==> config.mk <==
export PLATFORM = ihp-sg13g2
export DESIGN_NAME = dsp48a1_mac_sequencer
export DESIGN_NICKNAME = d
export VERILOG_FILES = /design/src/rtl/dsp48a1_mac_sequencer_pkg.sv /design/src/rtl/dsp48a1_mac_sequencer_skew.sv /design/src/rtl/dsp48a1_mac_sequencer.sv
export SDC_FILE = /design/constraint.sdc
export NUM_CORES = 1
export LEC_CHECK = 0
export ABC_AREA = 1
export BUFFER_PORTS_ARGS = -buffer_cell sg13g2_buf_4
export CORE_MARGIN = 25
export CORE_UTILIZATION = 54
export DETAILED_ROUTE_END_ITERATION = 8
export PLACE_DENSITY = 0.88
export SLEW_MARGIN = 10
export SYNTH_ARGS = -nofsm -noshare
export SYNTH_HDL_FRONTEND = slang
export SYNTH_SLANG_ARGS = --single-unit
==> constraint.sdc <==
create_clock -name clk -period 8.9 [get_ports clk]
set_input_delay 1.78 -clock clk [delete_from_list [all_inputs] [get_ports clk]]
set_output_delay 1.78 -clock clk [all_outputs]
set_load 0.05 [all_outputs]
==> src/rtl/dsp48a1_mac_sequencer_pkg.sv <==
// rtl/dsp48a1_mac_sequencer_pkg.sv - OPMODE field encodings and FSM states for the MAC sequencer
package dsp48a1_mac_sequencer_pkg;

  localparam logic [1:0] X_ZERO = 2'b00;
  localparam logic [1:0] X_M    = 2'b01;
  localparam logic [1:0] Z_ZERO = 2'b00;
  localparam logic [1:0] Z_P    = 2'b10;
  localparam logic [1:0] Z_C    = 2'b11;

  localparam logic [3:0] OPM_FIRST   = {Z_ZERO, X_M};
  localparam logic [3:0] OPM_FIRST_C = {Z_C, X_M};
  localparam logic [3:0] OPM_ACC     = {Z_P, X_M};
  localparam logic [3:0] OPM_HOLD_P  = {Z_P, X_ZERO};

  typedef enum logic [1:0] {
    ST_IDLE  = 2'd0,
    ST_ISSUE = 2'd1,
    ST_DRAIN = 2'd2,
    ST_DONE  = 2'd3
  } state_e;

  function automatic logic [3:0] term_opmode(input logic first, input logic use_c);
    if (!first) return OPM_ACC;
    return use_c ? OPM_FIRST_C : OPM_FIRST;
  endfunction

endpackage

==> src/rtl/dsp48a1_mac_sequencer_skew.sv <==
// rtl/dsp48a1_mac_sequencer_skew.sv - OPMODE[3:0] delay line, advances only with the slice clock enable
module dsp48a1_mac_sequencer_skew #(
  parameter int DEPTH = 2
) (
  input  logic       clk_i,
  input  logic       rst_i,
  input  logic       en_i,
  input  logic [3:0] d_i,
  output logic [3:0] q_o
);

  logic [3:0] stage_q [DEPTH];

  always_ff @(posedge clk_i or posedge rst_i) begin
    if (rst_i) begin
      for (int i = 0; i < DEPTH; i++) stage_q[i] <= 4'b0000;
    end else if (en_i) begin
      stage_q[0] <= d_i;
      for (int i = 1; i < DEPTH; i++) stage_q[i] <= stage_q[i-1];
    end
  end

  assign q_o = stage_q[DEPTH-1];

endmodule

==> src/rtl/dsp48a1_mac_sequencer.sv <==
// rtl/dsp48a1_mac_sequencer.sv - drives one DSP48A1 slice through N-term multiply-accumulate jobs
module dsp48a1_mac_sequencer
  import dsp48a1_mac_sequencer_pkg::*;
#(
  parameter int LEN_W    = 8,
  parameter int PIPE_LAT = 3,
  parameter int OP_SKEW  = 2
) (
  input  logic              clk,
  input  logic              RST,
  input  logic              cmd_valid,
  output logic              cmd_ready,
  input  logic [LEN_W-1:0]  cmd_len,
  input  logic              cmd_preadd,
  input  logic              cmd_sub,
  input  logic              cmd_use_c,
  input  logic              op_valid,
  output logic              op_ready,
  input  logic [17:0]       op_a,
  input  logic [17:0]       op_b,
  input  logic [17:0]       op_d,
  output logic [17:0]       dsp_a,
  output logic [17:0]       dsp_b,
  output logic [17:0]       dsp_d,
  output logic [7:0]        dsp_opmode,
  output logic              dsp_ce,
  output logic              dsp_cec,
  output logic              dsp_rst,
  input  logic [47:0]       dsp_p,
  output logic              res_valid,
  input  logic              res_ready,
  output logic [47:0]       res_data,
  output logic              err_len0
);

  // Slice steps lag the issue handshake by one cycle because dsp_ce is registered.
  localparam int DRAIN_LAST = PIPE_LAT + OP_SKEW + 1;
  localparam int DRAIN_W    = $clog2(DRAIN_LAST + 1);

  state_e             state_q, state_d;
  logic [LEN_W-1:0]   len_q;
  logic               preadd_q, sub_q, use_c_q;
  logic [LEN_W-1:0]   term_cnt_q, term_cnt_d;
  logic [DRAIN_W-1:0] drain_cnt_q, drain_cnt_d;
  logic [3:0]         issue_op_q, issue_op_d;
  logic [17:0]        dsp_a_q, dsp_b_q, dsp_d_q;
  logic               dsp_ce_q, dsp_ce_d;
  logic               dsp_cec_q, dsp_cec_d;
  logic               dsp_rst_q;
  logic               res_valid_q, res_valid_d;
  logic [47:0]        res_data_q, res_data_d;
  logic               err_len0_q, err_len0_d;
  logic               load_cmd, load_op;
  logic               cmd_fire, op_fire;
  logic [3:0]         skew_op;

  assign cmd_ready = (state_q == ST_IDLE) && !dsp_rst_q;
  assign op_ready  = (state_q == ST_ISSUE);
  assign cmd_fire  = cmd_valid && cmd_ready;
  assign op_fire   = op_valid && op_ready;

  always_comb begin
    state_d     = state_q;
    term_cnt_d  = term_cnt_q;
    drain_cnt_d = drain_cnt_q;
    issue_op_d  = issue_op_q;
    dsp_ce_d    = 1'b0;
    dsp_cec_d   = 1'b0;
    res_valid_d = res_valid_q;
    res_data_d  = res_data_q;
    err_len0_d  = 1'b0;
    load_cmd    = 1'b0;
    load_op     = 1'b0;
    case (state_q)
      ST_IDLE: begin
        if (cmd_fire) begin
          if (cmd_len == '0) begin
            err_len0_d = 1'b1;
          end else begin
            load_cmd   = 1'b1;
            term_cnt_d = '0;
            state_d    = ST_ISSUE;
          end
        end
      end
      ST_ISSUE: begin
        if (op_fire) begin
          load_op    = 1'b1;
          dsp_ce_d   = 1'b1;
          dsp_cec_d  = use_c_q && (term_cnt_q == '0);
          issue_op_d = term_opmode(term_cnt_q == '0, use_c_q);
          term_cnt_d = term_cnt_q + LEN_W'(1);
          if (term_cnt_q == len_q - LEN_W'(1)) begin
            state_d     = ST_DRAIN;
            drain_cnt_d = '0;
          end
        end
      end
      ST_DRAIN: begin
        issue_op_d = OPM_HOLD_P;
        if (drain_cnt_q == DRAIN_W'(DRAIN_LAST)) begin
          res_valid_d = 1'b1;
          res_data_d  = dsp_p;
          state_d     = ST_DONE;
        end else begin
          dsp_ce_d    = 1'b1;
          drain_cnt_d = drain_cnt_q + DRAIN_W'(1);
        end
      end
      ST_DONE: begin
        if (res_ready) begin
          res_valid_d = 1'b0;
          state_d     = ST_IDLE;
        end
      end
      default: state_d = ST_IDLE;
    endcase
  end

  always_ff @(posedge clk or posedge RST) begin
    if (RST) begin
      state_q     <= ST_IDLE;
      len_q       <= '0;
      preadd_q    <= 1'b0;
      sub_q       <= 1'b0;
      use_c_q     <= 1'b0;
      term_cnt_q  <= '0;
      drain_cnt_q <= '0;
      issue_op_q  <= 4'b0000;
      dsp_a_q     <= '0;
      dsp_b_q     <= '0;
      dsp_d_q     <= '0;
      dsp_ce_q    <= 1'b0;
      dsp_cec_q   <= 1'b0;
      dsp_rst_q   <= 1'b1;
      res_valid_q <= 1'b0;
      res_data_q  <= '0;
      err_len0_q  <= 1'b0;
    end else begin
      state_q     <= state_d;
      term_cnt_q  <= term_cnt_d;
      drain_cnt_q <= drain_cnt_d;
      issue_op_q  <= issue_op_d;
      dsp_ce_q    <= dsp_ce_d;
      dsp_cec_q   <= dsp_cec_d;
      dsp_rst_q   <= 1'b0;
      res_valid_q <= res_valid_d;
      res_data_q  <= res_data_d;
      err_len0_q  <= err_len0_d;
      if (load_cmd) begin
        len_q    <= cmd_len;
        preadd_q <= cmd_preadd;
        sub_q    <= cmd_sub;
        use_c_q  <= cmd_use_c;
      end
      if (load_op) begin
        dsp_a_q <= op_a;
        dsp_b_q <= op_b;
        dsp_d_q <= op_d;
      end
    end
  end

  dsp48a1_mac_sequencer_skew #(
    .DEPTH (OP_SKEW)
  ) u_skew (
    .clk_i (clk),
    .rst_i (RST),
    .en_i  (dsp_ce_q),
    .d_i   (issue_op_q),
    .q_o   (skew_op)
  );

  assign dsp_a      = dsp_a_q;
  assign dsp_b      = dsp_b_q;
  assign dsp_d      = dsp_d_q;
  assign dsp_opmode = {1'b0, sub_q, 1'b0, preadd_q, skew_op};
  assign dsp_ce     = dsp_ce_q;
  assign dsp_cec    = dsp_cec_q;
  assign dsp_rst    = dsp_rst_q;
  assign res_valid  = res_valid_q;
  assign res_data   = res_data_q;
  assign err_len0   = err_len0_q;

endmodule

-- After elaboration in Yosys (flattened, before gate mapping)
Cells that the tools add are included.
- register bits after elaboration: 143
- input bits: 118
- word-level logic and storage cells: 89
- add/subtract/negate cells: 3
- equality and inequality tests: 12
- multiplexer cells: 38
- reduce and logical (&&, ||, !) cells: 17
- operators with widths (cell ; count):
    2-to-1 mux 8 bit ; 3
    logical NOT 8 bit ; 2
    2-to-1 mux 1 bit ; 16
    2-to-1 mux 4 bit ; 4
    one-hot mux 8 bit (2 select lines) ; 1
    2-to-1 mux 2 bit ; 6
    != test 2 bit (second input constant) ; 5
    2-to-1 mux 3 bit ; 3
    adder 8 x 1 -> 8 bit (second input constant) ; 1
    equality test 8 bit ; 1
    one-hot mux 2 bit (4 select lines) ; 1
    one-hot mux 4 bit (2 select lines) ; 1
    AND reduction 4 bit ; 2
    subtractor 8 x 1 -> 8 bit (second input constant) ; 1
    one-hot mux 3 bit (2 select lines) ; 1
    AND reduction 6 bit ; 1
    nonzero test 2 bit ; 3
    equality test 2 bit (second input constant) ; 2
    logical AND 1 bit ; 4
    != test 2 x 1 -> 1 bit (second input constant) ; 2
    one-hot mux 1 bit (2 select lines) ; 2
    AND reduction 2 bit ; 2
    adder 3 x 1 -> 3 bit (second input constant) ; 1
    equality test 3 bit (second input constant) ; 1
    other kinds (4) ; 4

-- Logic depth before layout (Yosys ltp)
Gate-level depths: netlist (run 1).
- depth after elaboration: 7
- gate-level depth with buffers: 13

-- By module
From an unflattened synthesis (run 1), not the netlist that was laid out.
- cells, all modules: 467
- area, all modules: 10815.6 um^2
- by module, submodules not included (module ; times used ; cells each ; area each (um^2)):
    dsp48a1_mac_sequencer ; 1 ; 428 ; 10077.1
    dsp48a1_mac_sequencer_skew ; 1 ; 39 ; 738.5

-- Least setup slack after synthesis (run 1)
OpenSTA, ideal clock, no wires.
- path kind: register to output
- start point: reg dsp_rst_q, in the netlist dsp_rst
- end point: out cmd_ready
- data arrival time: 0.864 ns
- setup slack: 6.256 ns
- cell stages (with the launch flop): 3
- path buffers: 0
- cells stage by stage: dfrbpq_1 inv_1 nor3_1
- word-level cells in the longest chain between the ends: 2
- RTL lines (item ; line ; source):
    start: declaration ; dsp48a1_mac_sequencer.sv:49 ; logic dsp_rst_q;
    start signal: assignment ; dsp48a1_mac_sequencer.sv:135 ; dsp_rst_q <= 1'b1;
    start signal: assignment ; dsp48a1_mac_sequencer.sv:146 ; dsp_rst_q <= 1'b0;
    logical NOT 1 bit ; dsp48a1_mac_sequencer.sv:57 ; assign cmd_ready = (state_q == ST_IDLE) && !dsp_rst_q;
    logical AND 1 bit ; dsp48a1_mac_sequencer.sv:57 ;
    end: declaration ; dsp48a1_mac_sequencer.sv:12 ; output logic cmd_ready,
Every way passes these cells.

-- Final worst setup path (run 1)
- start point: reg state_q[0]
- end point: out op_ready
- word-level cells in the longest chain between the ends: 1
- RTL lines (item ; line ; source):
    start: declaration ; dsp48a1_mac_sequencer.sv:40 ; state_e state_q, state_d;
    start signal: assignment ; dsp48a1_mac_sequencer.sv:140 ; state_q <= state_d;
    equality test 2 x 1 -> 1 bit ; dsp48a1_mac_sequencer.sv:58 ; assign op_ready = (state_q == ST_ISSUE);
    end: declaration ; dsp48a1_mac_sequencer.sv:18 ; output logic op_ready,
Every way passes these cells.

==> run metrics, run 1 <==
number of routed nets with antenna violations=0; hold_ws=0.294 ns; Crit. path cell count=3; ant diodes=0; Die Ht=189 um; wire length on Metal4=149 um; top fanout value on the critical path=8; CTS tree=built; most frequent cells in the layout=264 x buf_4, 140 x dfrbpq_1, 108 x mux2_1; Register-to-Register Path Depth=9; vias in the first global route=4607; Bufs on Longest Clock Path=3; Min-Delay Path Depth=2; via count=4176; I/O pin cnt=235; fmax=348 MHz; gpl congestion=0.590; root buf cell=buf_4; outcome=finished, violations left; DP HPWL=20.3 mm; DR WL Metal3=10.0 mm; RSZ-0062 raised after global routing=no; most common cell after layout, fill and taps aside=buf_4; Core Box Area=18800 um^2; mean number of vias per cell=5.53; Seq cells post-synth=140; PwrDens=196 nW/um^2; arrival time at the worst endpoint=1.09 ns; Final Cycle Share=0.323; WS Path Type=reg2out; Yosys top cell area share=0.657; GRT Residual Overflow=0; crit-path cells=inv_1 > nor2_2 > buf_4; crit start category=flip-flop; Max Transition Viols Final=0; TNS Setup=0 ns; drt wl/cell=32.9 um; Setup Viol. Count Final=0; Metal2 Wirelength=14.7 mm; IO Port Bufs=231; failing checks=max-fanout violations; Ys Warns=1; GRT Total Usage=0.0931; Largest stage delay, worst path=0.24 ns; Rel. slew slack=0.887; total chip power=2.91 mW; global-route wire length before repair=37.0 mm; Die Width=189 um; Setup Skew=0.0126 ns; final wirelength=24.9 mm; Starting DRT DRC Count=199; CP max-delay cell=dfrbpq_1; crit end category=primary output; clk slew on worst S/H paths=0.04 ns; htree depth=5; number of nets in the layout=863; initial antenna violation count=0; drt pass-1 iters=4; synthesized area=10400 um^2; n_taps=0; hold_buf cts=0; leakage power=393 nW; worst hold path class=reg2reg; largest net degree at the start of global routing=17; worst skew pair latency=0.42 ns; min cycle time layout=2.87 ns; Max IR drop VDD=0.00185 V; Starting Density=0.555; Critical Path RT=7.12 ns; maxcap violations=0; CTS sink count=140; delay-heaviest family, CP=buffers and inverters; Cells after Synth=446; worst slew pin tran=0.285 ns; PostCTS Resize Cnt=0; final hold vios=0; Num CTS Buffers=49; Main synth FF type=dfrbpq_1; DRC Markers=0; Cell Rows=36; Synth area leader=dfrbpq_1; synth unique cells=26; Synth area leaders=dfrbpq_1 66%, mux2_1 19%, nand2_1 3.3%; Post-CTS Setup Bufs=0; Die ar.=35700 um^2; max-fanout violation count=1; register area share after synthesis=0.657; share of layout cells above drive strength 1=0.385; Area growth syn-to-layout=42.0%; Buf/Inv on CP=2; synthesized area per cell=23.4 um^2
==> worst paths after layout <==
path	start	to	slack [ns]
setup reg to reg	state_q[0]$_DFFE_PP0P_	dsp_b[7]$_DFFE_PP0P_	7.07
hold / removal	issue_op_q[0]$_DFFE_PP0P_	u_skew.stage_q[4]$_DFFE_PP0P_	0.29
hold reg to reg	issue_op_q[0]$_DFFE_PP0P_	u_skew.stage_q[4]$_DFFE_PP0P_	0.29
max in group asynchronous	RST	dsp_b[0]$_DFFE_PP0P_	6.42
setup / recovery	state_q[0]$_DFFE_PP0P_	op_ready	6.03
min in group asynchronous	RST	res_data[17]$_DFFE_PP0P_	1.69
==> worst register-to-register path, stage by stage, from the launching register on <==
cell,delay [ns]
dfrbpq_1,0.22
inv_1,0.08
nor2_2,0.09
nand2_1,0.07
buf_1,0.19
buf_1,0.23
buf_1,0.21
buf_1,0.19
buf_1,0.21
mux2_1,0.22
==> cell type report <==
type                    instances  area, um^2
flip-flops and latches        140        6860
fillers                       690        3980
repair buffers                270        3640
multi-input cells             253        3230
clock buffers                  49         856
inverters                      27         151
clock inverters                12        65.3
tie cells                       4        29.0
==> cells by family (layout without fill, tap and decap cells) <==
logic type | Yosys count | in the layout | share of synthesized area
XOR/XNOR | 6 | 6 | 0.00834
AO/OA/AOI/OAI | 32 | 32 | 0.0290
multiplexers | 108 | 108 | 0.188
buffers and inverters | 51 | 358 | 0.0325
AND/OR/NAND/NOR | 107 | 107 | 0.0844
flip-flops | 140 | 140 | 0.657
other | 2 | 4 | 0.00139
==> where the power goes <==
group / total (mW) / switching [mW] / internal, mW
registers: 1.36 / 0.115 / 1.25
clock network: 0.449 / 0.178 / 0.271
logic: 1.10 / 0.648 / 0.452
==> per-layer routing <==
metal   global-route usage  share of wire  up-vias
Metal4                   0         0.0060        0
Metal2               0.251           0.59     1933
Metal5                   0              0        -
Metal3               0.134           0.40       30
Metal1                   -              -     2213
==> metrics by stage <==
step | worst slack, ns | instances | utilization | instance area (um^2)
floorplan | 4.52 | 448 | - | 10500
global placement | 5.73 | 694 | 0.739 | 13900
detailed placement | 5.64 | 694 | 0.739 | 13900
CTS | 6.02 | 755 | 0.788 | 14800
global route | 5.91 | 755 | 0.788 | 14800
finish | 6.03 | 755 | 0.788 | 14800
==> sequential cells by signal, indices dropped and copies added (netlist names), 2 cells and up <==
name / count
drain_cnt_q: 3
dsp_a: 18
dsp_b: 18
dsp_d: 18
issue_op_q: 3
len_q: 8
res_data: 48
state_q: 2
term_cnt_q: 8
u_skew.q_o: 3
u_skew.stage_q: 3
==> synthesized netlist by cell type (4+ instances only) <==
master	count
dfrbpq_1	140
mux2_1	108
nand2_1	47
inv_1	25
nor2_1	21
buf_1	16
a21oi_1	15
o21ai_1	13
nand3_1	11
buf_2	8
xnor2_1	6
nand2b_1	5
nor2_2	4
nor3_1	4
(Power assumes the default switching activity.)
==> run 2: changes to the inputs <==
- ABC_AREA: 1 -> 0
- CORE_UTILIZATION: 54 -> 50
- PLACE_DENSITY: 0.88 -> 0.82
- clock period: 8.9 -> 2.82 ns (I/O delays scaled with it)
==> run metrics, run 2 <==
outcome=finished, violations left; failing checks=max-fanout violations; via count=4195; IO Port Bufs=231; ant diodes=0; worst slew pin tran=0.238 ns; Critical Path RT=2.26 ns; Starting DRT DRC Count=203; n_taps=0; mean number of vias per cell=5.84; DP HPWL=20.2 mm; register area share after synthesis=0.643; Num CTS Buffers=49; Final Non-Filler Cells=718; leakage power=503 nW; Final Cycle Share=0.609; Post-CTS Setup Bufs=0; Cell Rows=38; PwrDens=522 nW/um^2; Max IR drop VDD=0.00710 V; Metal2 Wirelength=13.1 mm; Yosys top cell area share=0.643; wire length on Metal4=269 um; Max Transition Viols Final=0; cell total after placement=657; crit end category=primary output; Rel. slew slack=0.905; clk slew on worst S/H paths=0.03 ns; number of nets in the layout=826; Cells after Synth=414; CTS sink count=140; PostCTS Resize Cnt=0; Reg2Reg Launch Point=state_q[0]$_DFFE_PP0P_; htree depth=5; fmax=583 MHz; Main synth FF type=dfrbpq_1; final hold vios=0; Placed Area=14000 um^2; root buf cell=buf_8; drt wl/cell=35.4 um; Synth area leader=dfrbpq_1; TNS Setup=0 ns; Setup Viol. Count Final=0; max FFs per register=48; largest net degree at the start of global routing=17; final wirelength=25.4 mm; synthesized area=10700 um^2; worst hold path class=reg2reg; drt pass-1 iters=4; global-route wire length before repair=37.5 mm; share of layout cells above drive strength 1=0.407; Bufs on Longest Clock Path=3; RSZ-0062 raised after global routing=no; Die ar.=38500 um^2; most common cell after layout, fill and taps aside=buf_4; most frequent cells in the layout=231 x buf_4, 140 x dfrbpq_1, 121 x mux2_1; Seq cells post-synth=140; vias in the first global route=4614; Commonest cells post-synth=140 x dfrbpq_1, 121 x mux2_1, 15 x o21ai_1, 11 x nand2_1, 10 x buf_1; DRC Markers=0; fin area=15500 um^2; gpl congestion=0.614; Setup WS post-layout=1.10 ns; worst skew pair latency=0.36 ns; GRT Residual Overflow=0; Worst Hold Launch=issue_op_q[3]$_DFFE_PP0P_; DR WL Metal3=12.1 mm; initial antenna violation count=0; GRT Total Usage=0.0882; arrival time at the worst endpoint=1.15 ns; min cycle time layout=1.72 ns; Area growth syn-to-layout=45.4%; hold_buf cts=0; pre-CTS WS=1.15 ns; synthesized area per cell=25.8 um^2; Setup Skew=0.0117 ns; number of routed nets with antenna violations=0; CP startpoint=state_q[0]$_DFFE_PP0P_; max-fanout violation count=1; Die Ht=196 um; crit start category=flip-flop; Die Width=196 um; Starting Density=0.511; Core Box Area=20900 um^2; CTS tree=built; I/O pin cnt=235; Synth area leaders=dfrbpq_1 64%, mux2_1 21%, o21ai_1 1.3%; synth unique cells=38; WS Path Type=reg2out; count leader, synth=dfrbpq_1; maxcap violations=0; Util after Layout=0.743; top fanout value on the critical path=8; Ys Warns=1
run 2: final timing paths:
path	end	slack [ns]	depth (start not counted)
setup / recovery	op_ready	1.10	4
hold / removal	issue_op_q[3]$_DFFE_PP0P_	0.30	2
setup reg to reg	dsp_d[1]$_DFFE_PP0P_	1.13	7
hold reg to reg	issue_op_q[3]$_DFFE_PP0P_	0.30	2
max in group asynchronous	res_data[31]$_DFFE_PP0P_	1.57	5
min in group asynchronous	dsp_a[13]$_DFFE_PP0P_	0.48	2
run 2: critical path: stages, from the launching register on:
cell,delay (ns)
dfrbpq_1,0.18
buf_1,0.16
nand2_2,0.18
inv_2,0.11
buf_4,0.16
run 2: cell type report:
| class | instances | area [um^2] |
|---|---|---|
| Clock buffer | 49 | 1500 |
| Clock inverter | 12 | 65.3 |
| Fill cell | 791 | 5370 |
| Inverter | 11 | 68.9 |
| Multi-Input combinational cell | 228 | 3330 |
| Sequential cell | 140 | 6860 |
| Tie cell | 4 | 29.0 |
| Timing Repair Buffer | 274 | 3670 |
run 2: stage by stage:
stage               hold WS (ns)  power (mW)
floorplan                  0.276        4.96
global placement           0.291        5.69
detailed placement         0.290        5.73
CTS                        0.299        8.13
global route               0.323        8.37
finish                     0.301        8.10
run 2: cell families (layout without fill, tap and decap cells):
kind of cell           count (synthesis)  in the layout  synth area share
buffers and inverters                 44            346            0.0440
flip-flops                           140            140             0.643
multiplexers                         122            122             0.208
AO/OA/AOI/OAI                         36             36            0.0355
other                                  2              4           0.00136
XOR/XNOR                               6              6           0.00816
AND/OR/NAND/NOR                       64             64            0.0607
run 2: routing by layer:
metal	global-route usage	part of all wire	vias to the layer above
Metal1	-	-	2161
Metal2	0.211	0.51	1986
Metal3	0.149	0.48	48
Metal4	0	0.011	0
Metal5	0	0	-
run 2: where the power goes:
group	switching [mW]	internal [mW]
logic	1.15	0.885
clock network	0.697	1.69
registers	0.276	3.40
==> run 3: changes to the inputs <==
- clock period: 2.82 -> 1.7 ns (I/O delays scaled with it)
==> run metrics, run 3 (same netlist as run 2, synthesis figures left out) <==
arrival time at the worst endpoint=1.62 ns; Placed Area=14100 um^2; hold_buf cts=0; Core Box Area=20900 um^2; Die ar.=38500 um^2; drt wl/cell=34.9 um; Critical Path RT=1.94 ns; crit start category=flip-flop; mean number of vias per cell=5.74; min cycle time layout=1.38 ns; top fanout value on the critical path=8; Starting DRT DRC Count=133; fin area=15600 um^2; failing checks=max-fanout violations; number of nets in the layout=834; root buf cell=buf_8; IO Port Bufs=231; worst hold path class=in2reg; DP HPWL=20.3 mm; leakage power=502 nW; crit end category=flip-flop; PwrDens=861 nW/um^2; CTS tree=built; Post-CTS Setup Bufs=0; outcome=finished, violations left; Num CTS Buffers=49; final hold vios=0; max FFs per register=48; Area growth syn-to-layout=46.5%; clk slew on worst S/H paths=0.03 ns; most common cell after layout, fill and taps aside=buf_4; drt pass-1 iters=4; fmax=723 MHz; share of layout cells above drive strength 1=0.417; CTS sink count=140; DRC Markers=0; Starting Density=0.511; GRT Total Usage=0.0875; TNS Setup=0 ns; final wirelength=25.4 mm; most frequent cells in the layout=231 x buf_4, 140 x dfrbpq_1, 121 x mux2_1; ant diodes=0; htree depth=5; worst slew pin tran=0.254 ns; gpl congestion=0.622; Setup Viol. Count Final=0; Max IR drop VDD=0.00868 V; Bufs on Longest Clock Path=3; max-fanout violation count=1; largest net degree at the start of global routing=17; Max Transition Viols Final=0; Setup Skew=0.00653 ns; global-route wire length before repair=37.3 mm; number of routed nets with antenna violations=0; I/O pin cnt=235; PostCTS Resize Cnt=0; Final Cycle Share=0.814; GRT Residual Overflow=0; Cell Rows=38; n_taps=0; vias in the first global route=4621; worst skew pair latency=0.36 ns; RSZ-0062 raised after global routing=no; via count=4169; Die Width=196 um; Die Ht=196 um; WS Path Type=reg2reg; initial antenna violation count=0; Rel. slew slack=0.899; maxcap violations=0
run 3: area by class of cell:
type	count	area, um^2
Fill cell	774	5260
Sequential cell	140	6860
Inverter	11	72.6
Tie cell	4	29.0
Clock buffer	49	1500
Clock inverter	12	65.3
Timing Repair Buffer	282	3770
Multi-Input combinational cell	228	3330
run 3: path summary, 6_finish.rpt:
check / start / to / slack, ns / cells past startpoint
worst max register to register: state_q[1]$_DFFE_PP0P_ / dsp_a[7]$_DFFE_PP0P_ / 0.32 / 7
max in group asynchronous: RST / term_cnt_q[6]$_DFFE_PP0P_ / 0.97 / 4
worst min-delay path: cmd_len[3] / len_q[3]$_DFFE_PP0P_ / 0.14 / 3
worst min register to register: issue_op_q[3]$_DFFE_PP0P_ / issue_op_q[3]$_DFFE_PP0P_ / 0.30 / 2
min in group asynchronous: RST / res_data[27]$_DFFE_PP0P_ / 0.35 / 3
worst max-delay path: state_q[1]$_DFFE_PP0P_ / dsp_a[7]$_DFFE_PP0P_ / 0.32 / 7
run 3: metal layers:
layer | up-vias | global-route usage | wire length [um]
Metal1 | 2173 | - | -
Metal2 | 1967 | 0.207 | 13200
Metal3 | 29 | 0.149 | 12100
Metal4 | 0 | 0 | 101
Metal5 | - | 0 | 0
run 3: critical path: stages, from the launching register on:
cell and delay (ns):
dfrbpq_1 0.23, inv_4 0.05, nand2_2 0.12, inv_2 0.09, and2_1 0.21, buf_8 0.14
buf_1 0.20, mux2_1 0.21
run 3: metrics by stage:
| stage | instances | total power [mW] | setup WS, ns | util | hold WS [ns] |
|---|---|---|---|---|---|
| after floorplan | 416 | 8.22 | 0.543 | - | 0.276 |
| after global placement | 665 | 9.46 | 0.274 | 0.673 | 0.292 |
| after detailed placement | 665 | 9.53 | 0.240 | 0.673 | 0.297 |
| after CTS | 726 | 13.5 | 0.323 | 0.748 | 0.133 |
| after global routing | 726 | 13.9 | 0.194 | 0.748 | 0.118 |
| final | 726 | 13.5 | 0.317 | 0.748 | 0.142 |
run 3: power by group:
| part | internal, mW | switching [mW] | total, mW |
|---|---|---|---|
| clock | 2.81 | 1.16 | 3.97 |
| combinational | 1.50 | 1.91 | 3.41 |
| sequential | 5.63 | 0.449 | 6.08 |
| total | 9.94 | 3.52 | 13.5 |
